`config.mk`:
```
export PLATFORM = ihp-sg13g2
export DESIGN_NAME = md5_match_detector
export DESIGN_NICKNAME = d
export VERILOG_FILES = /design/src/rtl/md5_pkg.sv /design/src/rtl/md5_hash_cmp.sv /design/src/rtl/md5_match_detector.sv
export SDC_FILE = /design/constraint.sdc
export NUM_CORES = 2
export LEC_CHECK = 0
export BUFFER_PORTS_ARGS = -buffer_cell sg13g2_buf_2
export CORE_AREA = 20 20 546 549
export DETAILED_ROUTE_END_ITERATION = 10
export DIE_AREA = 0 0 566 569
export PLACE_DENSITY = 0.78
export SYNTH_ARGS = -nofsm -noshare
export SYNTH_HDL_FRONTEND = slang
export SYNTH_SLANG_ARGS = --single-unit
```
`constraint.sdc`:
```
create_clock -name clk -period 40 [get_ports clk]
set_input_delay 6 -clock clk [delete_from_list [all_inputs] [get_ports clk]]
set_output_delay 6 -clock clk [all_outputs]
set_load 0.02 [all_outputs]
```
`src/rtl/md5_pkg.sv`:
```
// Shared widths and match-detector state encoding for the MD5 hash-breaker datapath.
package md5_pkg;

    localparam int unsigned MD5_HASH_W  = 128;
    localparam int unsigned MD5_BLOCK_W = 512;
    localparam int unsigned MD5_MSG_W   = 448;

    typedef enum logic [2:0] {
        IDLE      = 3'd0,
        SEARCH    = 3'd1,
        DRAIN     = 3'd2,
        FOUND     = 3'd3,
        EXHAUSTED = 3'd4
    } md5_state_t;

endpackage

```
`src/rtl/md5_hash_cmp.sv`:
```
// Registered 128-bit equality compare, split into NCHUNK equal slices so each
// slice comparator stays short; the final AND of slice bits happens one stage later.
module md5_hash_cmp
    import md5_pkg::*;
#(
    parameter int unsigned NCHUNK = 4
) (
    input  logic                  clk,
    input  logic                  rst,
    input  logic                  flush,
    input  logic                  valid_in,
    input  logic [MD5_HASH_W-1:0] hash,
    input  logic [MD5_HASH_W-1:0] target,
    output logic [NCHUNK-1:0]     eq,
    output logic                  valid_out
);

    localparam int unsigned SLICE_W = MD5_HASH_W / NCHUNK;

    always_ff @(posedge clk or posedge rst) begin
        if (rst) begin
            eq        <= '0;
            valid_out <= 1'b0;
        end else begin
            valid_out <= valid_in && !flush;
            for (int unsigned i = 0; i < NCHUNK; i++) begin
                eq[i] <= (hash[i*SLICE_W +: SLICE_W] == target[i*SLICE_W +: SLICE_W]);
            end
        end
    end

endmodule

```
`src/rtl/md5_match_detector.sv`:
```
// Consumes one (hash, message) pair per clock from the MD5 core, captures the first
// candidate whose hash equals the armed target, and tracks candidates checked against a limit.
module md5_match_detector
    import md5_pkg::*;
#(
    parameter int unsigned CNT_W  = 48,
    parameter int unsigned NCHUNK = 4
) (
    input  logic                   clk,
    input  logic                   rst,
    input  logic                   start,
    input  logic [MD5_HASH_W-1:0]  target_hash,
    input  logic [CNT_W-1:0]       limit,
    input  logic                   in_valid,
    input  logic [MD5_HASH_W-1:0]  hash,
    input  logic [MD5_BLOCK_W-1:0] message_out,
    output logic                   busy,
    output logic                   found,
    output logic                   exhausted,
    output logic [MD5_BLOCK_W-1:0] match_message,
    output logic [CNT_W-1:0]       checked_count
);

    md5_state_t             state;
    md5_state_t             state_next;
    logic [MD5_HASH_W-1:0]  target_q;
    logic [CNT_W-1:0]       limit_q;
    logic [CNT_W-1:0]       count_inc;

    logic                   s0_valid;
    logic [MD5_HASH_W-1:0]  s0_hash;
    logic [MD5_BLOCK_W-1:0] s0_msg;
    logic                   s1_valid;
    logic [NCHUNK-1:0]      s1_eq;
    logic [MD5_BLOCK_W-1:0] s1_msg;

    logic                   arm;
    logic                   accept;
    logic                   match;
    logic                   limit_hit;

    assign busy      = (state == SEARCH) || (state == DRAIN);
    assign found     = (state == FOUND);
    assign exhausted = (state == EXHAUSTED);

    // A match is only honoured while a search is live, so candidates still in
    // flight after FOUND can never overwrite the captured message.
    assign arm       = start && !busy;
    assign accept    = (state == SEARCH) && in_valid;
    assign match     = s1_valid && (&s1_eq) && busy;
    assign count_inc = (&checked_count) ? checked_count : checked_count + CNT_W'(1);
    assign limit_hit = accept && (limit_q != '0) && (count_inc == limit_q);

    always_comb begin
        state_next = state;
        unique case (state)
            IDLE, FOUND, EXHAUSTED: if (start) state_next = SEARCH;
            SEARCH: begin
                if (match)          state_next = FOUND;
                else if (limit_hit) state_next = DRAIN;
            end
            DRAIN: begin
                if (match)                      state_next = FOUND;
                else if (!s0_valid && !s1_valid) state_next = EXHAUSTED;
            end
            default: state_next = IDLE;
        endcase
    end

    always_ff @(posedge clk or posedge rst) begin
        if (rst) begin
            state         <= IDLE;
            target_q      <= '0;
            limit_q       <= '0;
            checked_count <= '0;
            s0_valid      <= 1'b0;
        end else begin
            state <= state_next;
            if (arm) begin
                target_q      <= target_hash;
                limit_q       <= limit;
                checked_count <= '0;
            end else if (accept) begin
                checked_count <= count_inc;
            end
            // accept is only possible in SEARCH, so an arming start clears S0 here too
            s0_valid <= accept;
        end
    end

    always_ff @(posedge clk or posedge rst) begin
        if (rst) begin
            s0_hash       <= '0;
            s0_msg        <= '0;
            s1_msg        <= '0;
            match_message <= '0;
        end else begin
            if (accept) begin
                s0_hash <= hash;
                s0_msg  <= message_out;
            end
            if (s0_valid) begin
                s1_msg <= s0_msg;
            end
            if (match) begin
                match_message <= s1_msg;
            end
        end
    end

    md5_hash_cmp #(
        .NCHUNK (NCHUNK)
    ) u_cmp (
        .clk       (clk),
        .rst       (rst),
        .flush     (arm),
        .valid_in  (s0_valid),
        .hash      (s0_hash),
        .target    (target_q),
        .eq        (s1_eq),
        .valid_out (s1_valid)
    );

endmodule

```
`ihp-sg13g2_excerpts/config.mk`:
```
# Excerpt of ihp-sg13g2/config.mk
# The design's config.mk overrides what is set with ?=.
export DONT_USE_CELLS += \
sg13g2_lgcp_1 \
sg13g2_sighold \
sg13g2_slgcp_1 \
sg13g2_dfrbp_2
export MIN_ROUTING_LAYER    ?= Metal2
export MAX_ROUTING_LAYER    ?= Metal5
```
`ihp-sg13g2_excerpts/tech.lef`:
```
# Excerpt of ihp-sg13g2/lef/sg13g2_tech.lef
LAYER Metal1
  TYPE ROUTING ;
  DIRECTION HORIZONTAL ;
  PITCH 0.42 ;
  WIDTH 0.16 ;
END Metal1
LAYER Metal2
  TYPE ROUTING ;
  DIRECTION VERTICAL ;
  PITCH 0.48 ;
  WIDTH 0.20 ;
END Metal2
LAYER Metal3
  TYPE ROUTING ;
  DIRECTION HORIZONTAL ;
  PITCH 0.42 ;
  WIDTH 0.20 ;
END Metal3
LAYER Metal4
  TYPE ROUTING ;
  DIRECTION VERTICAL ;
  PITCH 0.48 ;
  WIDTH 0.20 ;
END Metal4
LAYER Metal5
  TYPE ROUTING ;
  DIRECTION HORIZONTAL ;
  PITCH 0.42 ;
  WIDTH 0.20 ;
END Metal5
# Excerpt of ihp-sg13g2/lef/sg13g2_stdcell.lef
SITE CoreSite
  CLASS CORE ;
  SIZE 0.48 BY 3.78 ;
END CoreSite
```
`ihp-sg13g2_excerpts/setRC.tcl`:
```
# Excerpt of ihp-sg13g2/setRC.tcl
# Resistance in kohm and capacitance in pF, per um of wire. Final timing uses extracted values instead.
set_layer_rc -layer Metal2 -resistance 2.53519E-03 -capacitance 1.69121E-04
set_layer_rc -layer Metal3 -resistance 1.54329E-03 -capacitance 1.82832E-04
set_layer_rc -layer Metal4 -resistance 6.31424E-04 -capacitance 1.66454E-04
set_layer_rc -layer Metal5 -resistance 6.84051E-04 -capacitance 8.57431E-05
set_wire_rc -signal -resistance 2.07259E-03 -capacitance 1.73072E-04
set_wire_rc -clock -resistance 2.48603E-03 -capacitance 1.44812E-04
```
`ihp-sg13g2_excerpts/cells.lib`:
```
/* An excerpt, not the whole library; the values are those that the flow read. Cells: for some kinds
   of gate, the type with the most instances after synthesis. It also covers part of the worst setup
   path after synthesis. Some of that path's arcs have their delay table, with only the index points
   near the path's slews and loads. Of an arc's conditions, only those that set its delay on the
   path are kept. The other tables are samples, cut to their first index points. Other cells,
   attributes and tables are omitted. */
/* ihp-sg13g2/lib/sg13g2_stdcell_typ_1p20V_25C.lib */
library (sg13g2_stdcell_typ_1p20V_25C) {
  delay_model : table_lookup;
  capacitive_load_unit (1,pf);
  leakage_power_unit : "1pW";
  time_unit : "1ns";
  voltage_unit : "1V";
  input_threshold_pct_fall : 50;
  input_threshold_pct_rise : 50;
  nom_temperature : 25;
  nom_voltage : 1.2;
  output_threshold_pct_fall : 50;
  output_threshold_pct_rise : 50;
  slew_lower_threshold_pct_fall : 20;
  slew_lower_threshold_pct_rise : 20;
  slew_upper_threshold_pct_fall : 80;
  slew_upper_threshold_pct_rise : 80;
  operating_conditions (sg13g2_stdcell_typ_1p20V_25C) {
    process : 1;
    temperature : 25;
    voltage : 1.2;
  }
  power_lut_template (POWER_7x7ds1) {
    variable_1 : input_transition_time;
    variable_2 : total_output_net_capacitance;
  }
  lu_table_template (TIMING_DELAY_7x7ds1) {
    variable_1 : input_net_transition;
    variable_2 : total_output_net_capacitance;
  }
  power_lut_template (passive_POWER_7x1ds1) {
    variable_1 : input_transition_time;
  }
  cell (sg13g2_a221oi_1) {
    area : 14.5152;
    pin (Y) {
      direction : "output";
      function : "!((A1*A2)+(B1*B2)+C1)";
      timing () {
        related_pin : "C1";
        timing_sense : negative_unate;
        timing_type : combinational;
        when : "(!A1 * !A2 * B1 * !B2)";
        cell_rise (TIMING_DELAY_7x7ds1) {
          index_1 ("0.0186, 0.0966");
          index_2 ("0.001, 0.0234, 0.039");
          values ( \
            "0.0608354, 0.227885, 0.341697", \
            "0.0892334, 0.26018, 0.37449" \
          );
        }
      }
    }
    pin (A1) {
      direction : "input";
      capacitance : 0.00296655;
    }
    pin (A2) {
      direction : "input";
      capacitance : 0.00300247;
    }
    pin (B1) {
      direction : "input";
      capacitance : 0.00292453;
    }
    pin (B2) {
      direction : "input";
      capacitance : 0.00302059;
    }
    pin (C1) {
      direction : "input";
      capacitance : 0.0028559;
    }
  }
  cell (sg13g2_buf_1) {
    area : 7.2576;
    cell_leakage_power : 110.317;
    pin (X) {
      direction : "output";
      function : "A";
    }
    pin (A) {
      direction : "input";
      capacitance : 0.00226339;
    }
  }
  cell (sg13g2_dfrbpq_1) {
    area : 48.9888;
    cell_leakage_power : 510.516;
    pin (Q) {
      direction : "output";
      function : "IQ";
    }
    pin (CLK) {
      direction : "input";
      capacitance : 0.00276968;
      internal_power () {
        rise_power (passive_POWER_7x1ds1) {
          index_1 ("0.0186, 0.0966, 0.174");
          values ( \
            "0.0110468, 0.0106605, 0.0106869" \
          );
        }
      }
    }
    pin (D) {
      direction : "input";
      capacitance : 0.00141962;
    }
    pin (RESET_B) {
      direction : "input";
      capacitance : 0.00508666;
    }
    ff (IQ,IQN) {
      clear : "RESET_B'";
      clocked_on : "CLK";
      next_state : "D";
    }
  }
  cell (sg13g2_inv_1) {
    area : 5.4432;
    pin (Y) {
      direction : "output";
      function : "!(A)";
      timing () {
        related_pin : "A";
        timing_sense : negative_unate;
        timing_type : combinational;
        cell_rise (TIMING_DELAY_7x7ds1) {
          index_1 ("0.0186, 0.0966, 0.174");
          index_2 ("0.001, 0.0234");
          values ( \
            "0.0205647, 0.0848969", \
            "0.0398334, 0.127379", \
            "0.0494593, 0.16103" \
          );
        }
      }
    }
    pin (A) {
      direction : "input";
      capacitance : 0.00286745;
    }
  }
  cell (sg13g2_mux2_1) {
    area : 18.144;
    cell_leakage_power : 246.339;
    pin (X) {
      direction : "output";
      function : "(!S*A0)+(S*A1)";
      internal_power () {
        related_pin : "S";
        rise_power (POWER_7x7ds1) {
          index_1 ("0.0186, 0.0966, 0.174");
          index_2 ("0.001, 0.0234");
          values ( \
            "0.00907677, 0.00945737", \
            "0.00898543, 0.00934673", \
            "0.00895423, 0.00924473" \
          );
        }
      }
    }
    pin (A0) {
      direction : "input";
      capacitance : 0.00278055;
    }
    pin (A1) {
      direction : "input";
      capacitance : 0.00288461;
    }
    pin (S) {
      direction : "input";
      capacitance : 0.00505031;
    }
  }
  cell (sg13g2_nand4_1) {
    area : 10.8864;
    pin (Y) {
      direction : "output";
      function : "!(A*B*C*D)";
      timing () {
        related_pin : "B";
        timing_sense : negative_unate;
        timing_type : combinational;
        cell_fall (TIMING_DELAY_7x7ds1) {
          index_1 ("0.0186, 0.0966, 0.174, 0.3294");
          index_2 ("0.001, 0.0234");
          values ( \
            "0.0712232, 0.249198", \
            "0.0971045, 0.281225", \
            "0.115536, 0.311595", \
            "0.142168, 0.366828" \
          );
        }
      }
    }
    pin (A) {
      direction : "input";
      capacitance : 0.00287103;
    }
    pin (B) {
      direction : "input";
      capacitance : 0.00301034;
    }
    pin (C) {
      direction : "input";
      capacitance : 0.00302907;
    }
    pin (D) {
      direction : "input";
      capacitance : 0.00299934;
    }
  }
  cell (sg13g2_nor4_1) {
    area : 10.8864;
    pin (Y) {
      direction : "output";
      function : "!(A+B+C+D)";
      timing () {
        related_pin : "B";
        timing_sense : negative_unate;
        timing_type : combinational;
        cell_rise (TIMING_DELAY_7x7ds1) {
          index_1 ("0.0186, 0.0966");
          index_2 ("0.001, 0.0234");
          values ( \
            "0.110973, 0.377816", \
            "0.136035, 0.404107" \
          );
        }
      }
    }
    pin (A) {
      direction : "input";
      capacitance : 0.00298675;
    }
    pin (B) {
      direction : "input";
      capacitance : 0.003003;
    }
    pin (C) {
      direction : "input";
      capacitance : 0.00297233;
    }
    pin (D) {
      direction : "input";
      capacitance : 0.00283259;
    }
  }
  cell (sg13g2_or4_1) {
    area : 14.5152;
    pin (X) {
      direction : "output";
      function : "(A+B+C+D)";
      timing () {
        related_pin : "D";
        timing_sense : positive_unate;
        timing_type : combinational;
        cell_fall (TIMING_DELAY_7x7ds1) {
          index_1 ("0.0186, 0.0966, 0.174");
          index_2 ("0.001, 0.0234, 0.039");
          values ( \
            "0.140717, 0.227439, 0.269335", \
            "0.166576, 0.253652, 0.295168", \
            "0.190548, 0.278023, 0.319844" \
          );
        }
      }
    }
    pin (A) {
      direction : "input";
      capacitance : 0.00258785;
    }
    pin (B) {
      direction : "input";
      capacitance : 0.00249715;
    }
    pin (C) {
      direction : "input";
      capacitance : 0.00246439;
    }
    pin (D) {
      direction : "input";
      capacitance : 0.00238229;
    }
  }
}
```
The excerpt's cells in the synthesized netlist.
Instances and area: dfrbpq_1 (count 1897, area of all instances 92931.8 um^2); mux2_1 (count 1838, area of all instances 33348.7 um^2); buf_1 (count 279, area of all instances 2024.9 um^2); nor4_1 (count 58, area of all instances 631.4 um^2); nand4_1 (count 55, area of all instances 598.8 um^2); inv_1 (count 34, area of all instances 185.1 um^2); a221oi_1 (count 14, area of all instances 203.2 um^2); or4_1 (count 4, area of all instances 58.1 um^2); types not in the excerpt (24) (count 683, area of all instances 7611.1 um^2); all cells (count 4862, area of all instances 137592.9 um^2).

Cell delays on the worst setup path before layout. OpenSTA, ideal clock, no wires.

Path type: input -> register. Arrival at the input port: 6.0000 ns.

Arcs: nand3b_1 (timing arc B -> Y, edges rise -> fall, input transition 0.0000 ns, load capacitance 0.0022 pF, cell delay 0.0577 ns); buf_1 (timing arc A -> X, edges fall -> fall, input transition 0.0530 ns, load capacitance 0.0081 pF, cell delay 0.0849 ns); inv_1 (timing arc A -> Y, edges fall -> rise, input transition 0.0360 ns, load capacitance 0.0130 pF, cell delay 0.0620 ns); nand2b_1 (timing arc B -> Y, edges rise -> fall, input transition 0.0626 ns, load capacitance 0.0028 pF, cell delay 0.0590 ns); a221oi_1 (timing arc C1 -> Y, edges fall -> rise, input transition 0.0358 ns, load capacitance 0.0031 pF, cell delay 0.0830 ns); nand4_1 (timing arc D -> Y, edges rise -> fall, input transition 0.1096 ns, load capacitance 0.0030 pF, cell delay 0.1281 ns); nor4_1 (timing arc B -> Y, edges fall -> rise, input transition 0.0788 ns, load capacitance 0.0031 pF, cell delay 0.1555 ns); nand4_1 (timing arc B -> Y, edges rise -> fall, input transition 0.1202 ns, load capacitance 0.0023 pF, cell delay 0.1134 ns); or4_1 (timing arc D -> X, edges fall -> fall, input transition 0.0753 ns, load capacitance 0.0057 pF, cell delay 0.1778 ns); a221oi_1 (timing arc B2 -> Y, edges fall -> rise, input transition 0.0508 ns, load capacitance 0.0014 pF, cell delay 0.1229 ns).

Arrival: 7.0444 ns. Data required time: 39.8618 ns. Setup slack: 32.8173 ns.

==> flow_summary.json <==
{
  "status": "finished with violations",
  "violations": "max-fanout violations",
  "syn_area_per_cell_um2": 28.3,
  "postLayoutCoreUtil": 0.605,
  "cp-end-kind": "flip-flop",
  "cts.sinks": 1897,
  "wl_per_cell_um": 46.6,
  "tap_cells": 0,
  "grt_pass1_wl_um": 447000,
  "synth_common_cells": "1897 x dfrbpq_1, 1838 x mux2_1, 279 x buf_1",
  "wirelength_um": 320000,
  "core-area_um2": 276000,
  "drv_fanout": 1,
  "holdBufCountCts": 0,
  "pin_count": 1383,
  "synth_area_leaders": "dfrbpq_1 68%, mux2_1 24%, xor2_1 1.5%",
  "cts_made_buffers": 319,
  "place_ws_ns": 30.92,
  "vias": 47000,
  "hpwl_um": 259000,
  "clockPowerShare": 0.335,
  "htreeDepth": 6,
  "synth_flop_cell": "dfrbpq_1",
  "rsz0062_at_grt": "false",
  "fin_crit_sh": 0.216,
  "synth_top_area_frac": 0.675,
  "slew_headroom": 0.637,
  "clock_skew_ns": 0.0257,
  "tns_ns": 0,
  "hp-start": "s0_msg[157]$_DFFE_PP0P_",
  "syn_area_um2": 138000,
  "worstReg2RegStart": "checked_count[31]$_DFFE_PP0P_",
  "p_comb_frac": 0.081,
  "cts_tree": "built",
  "finalPower_uw": 5440,
  "rows": 139,
  "finalHoldViolations": 0,
  "ir_drop_mv": 0.695,
  "slew_viol_final": 0,
  "dieArea_um2": 322000,
  "yosys_register_bits": 1897,
  "initialDrtViolationCount": 3054,
  "synth_fp_nets": 5682,
  "startpoint": "in_valid",
  "r2r_slack_ns": 36.42,
  "swShare": 0.169,
  "hold_depth": 1,
  "p_leak_uw": 8.38,
  "dieWidth_um": 566,
  "setup_violations": 0,
  "post-cts-setup-buffers": 0,
  "criticalPathCategory": "input pin to flip-flop",
  "drc": 0,
  "max_freq_ghz": 0.116,
  "worstPathArrival_ns": 8.95,
  "crit_path_max_fanout": 8,
  "period_needed_ns": 8.64,
  "port_buffers": 1382,
  "r2r-end": "state[1]$_DFFE_PP0P_",
  "reg2regPathDepth": 12,
  "grt_start_max_net_pins": 17,
  "yosys.area.top_type": "dfrbpq_1",
  "cts-resized-gates": 0,
  "ys_seq_area_frac": 0.675,
  "synth_cell_types": 32,
  "grt_usage": 0.123,
  "yosysWarnings": 1,
  "drt_pass1_iterations": 5,
  "viasPerCell": 6.83,
  "clk_path_buf_depth": 4,
  "clk_latency_ns": 0.45,
  "final_nets": 7678,
  "clk_pin_slew_worst_paths_ns": 0.03,
  "powerDensity_nw_per_um2": 32.5,
  "cts-root-buf": "buf_16",
  "gp_congestion": 0.689,
  "p_int_uw": 4510,
  "grt_overflow_total": 0,
  "worst_slack_ns": 31.36,
  "syn2layout_area_growth_pct": 21.5,
  "finalNonFillerCells": 6879,
  "critPathCapture": "s0_msg[249]$_DFFE_PP0P_",
  "postSynthCellCount": 4862,
  "synthMostInstantiatedCell": "dfrbpq_1",
  "drt.antenna.violating_nets": 0,
  "die_h_um": 569,
  "start_util": 0.498,
  "antenna_found_initial": 4,
  "max_slew.worst_pin.slew_ns": 0.911,
  "start_kind": "input pin",
  "cap_violations": 0,
  "power.switching_uw": 918,
  "drive_gt1_frac": 0.251,
  "hold_class": "flip-flop to flip-flop",
  "seqPwrFrac": 0.584,
  "dp_cells": 6537,
  "grt_pass1_vias": 49900,
  "cp.required_ns": 40.32
}
## cell families after synthesis
kind of cell,synth area share
muxes,0.242
AOI/OAI and AO/OA,0.0118
and+or+nand+nor,0.0282
DFF,0.675
xor gates and xnor gates,0.0187
buffers and inverters,0.0236
## worst min-delay path by stage
| stage | to | slack [ns] |
|---|---|---|
| after global placement | match_message[185]$_DFFE_PP0P_ | 0.30 |
| after detailed placement | match_message[411]$_DFFE_PP0P_ | 0.30 |
| after global routing | s1_msg[157]$_DFFE_PP0P_ | 0.25 |
| after floorplan | limit_q[35]$_DFFE_PP0P_ | 0.30 |
| after CTS | s1_msg[157]$_DFFE_PP0P_ | 0.24 |
| final | s1_msg[157]$_DFFE_PP0P_ | 0.29 |
## metrics by stage
stage               area (um2)  hold WS [ns]
floorplan               138000         0.299
global placement        152000         0.301
CTS                     167000         0.240
finish                  167000         0.291
detailed placement      152000         0.303
global route            167000         0.245
## layout make-up
type / instances / area (um2)
clock inverter: 1 / 5.44
timing repair buffer: 2030 / 17200
sequential: 1897 / 92900
inverter: 34 / 185
multi-input combinational: 2576 / 41400
fill: 12100 / 109000
clock buffer: 338 / 15300
antenna: 3 / 16.3
## state kept, by name (all words and copies together), names as in the netlist
name	flops
u_cmp.valid_out	1
s0_valid	1
s1_msg	512
state	3
limit_q	48
s0_hash	128
match_message	512
target_q	128
checked_count	48
s0_msg	512
u_cmp.eq	4
## routing by layer
metal   GRT usage  share of wire  wire length (um)  vias to the layer above
Metal1          -              -                 -                    22900
Metal4    0.00563          0.033             10600                       30
Metal3      0.202           0.46            146000                     1191
Metal5   0.000773         0.0016               516                        -
Metal2      0.291           0.51            163000                    22900
## worst max-delay path, stage by stage
cell and delay (ns):
buf_2 0.06, nand3b_1 0.31, inv_1 0.37, buf_1 0.31, buf_1 0.29, buf_1 0.33
buf_1 0.28, buf_1 0.26, buf_1 0.25, buf_1 0.26, mux2_1 0.22
## cells in the final DEF (no fill, tap or decap), types with 4 or more instances in the layout
cell / netlist / routed
buf_2: 35 / 1382
and3_1: 11 / 11
nor2_1: 49 / 49
or4_1: 4 / 4
dfrbpq_1: 1897 / 1897
buf_16: 0 / 338
inv_1: 34 / 35
o21ai_1: 65 / 65
nand2_1: 59 / 59
nand4_1: 55 / 55
mux2_1: 1838 / 1838
nand3b_1: 4 / 4
or2_1: 8 / 8
a22oi_1: 7 / 7
and4_1: 16 / 16
a21o_1: 14 / 14
xor2_1: 145 / 145
nand2b_1: 16 / 16
a21oi_1: 64 / 64
nor3_1: 36 / 36
buf_1: 279 / 648
nor4_1: 58 / 58
nand3_1: 40 / 40
xnor2_1: 32 / 32
and2_1: 22 / 22
nor4_2: 5 / 5
nor2b_1: 6 / 6
or3_1: 4 / 4
a221oi_1: 14 / 14
## power groups by stage
stage	Sequential (uW)	Combinational [uW]	Clock, uW
6_report	3170	443	1820
5_1_grt	3200	477	1880
4_1_cts	3170	441	1810
3_5_place_dp	3190	435	0
3_3_place_gp	3180	422	0
2_1_floorplan	3450	346	0
Power figures use the tool's default switching activity.
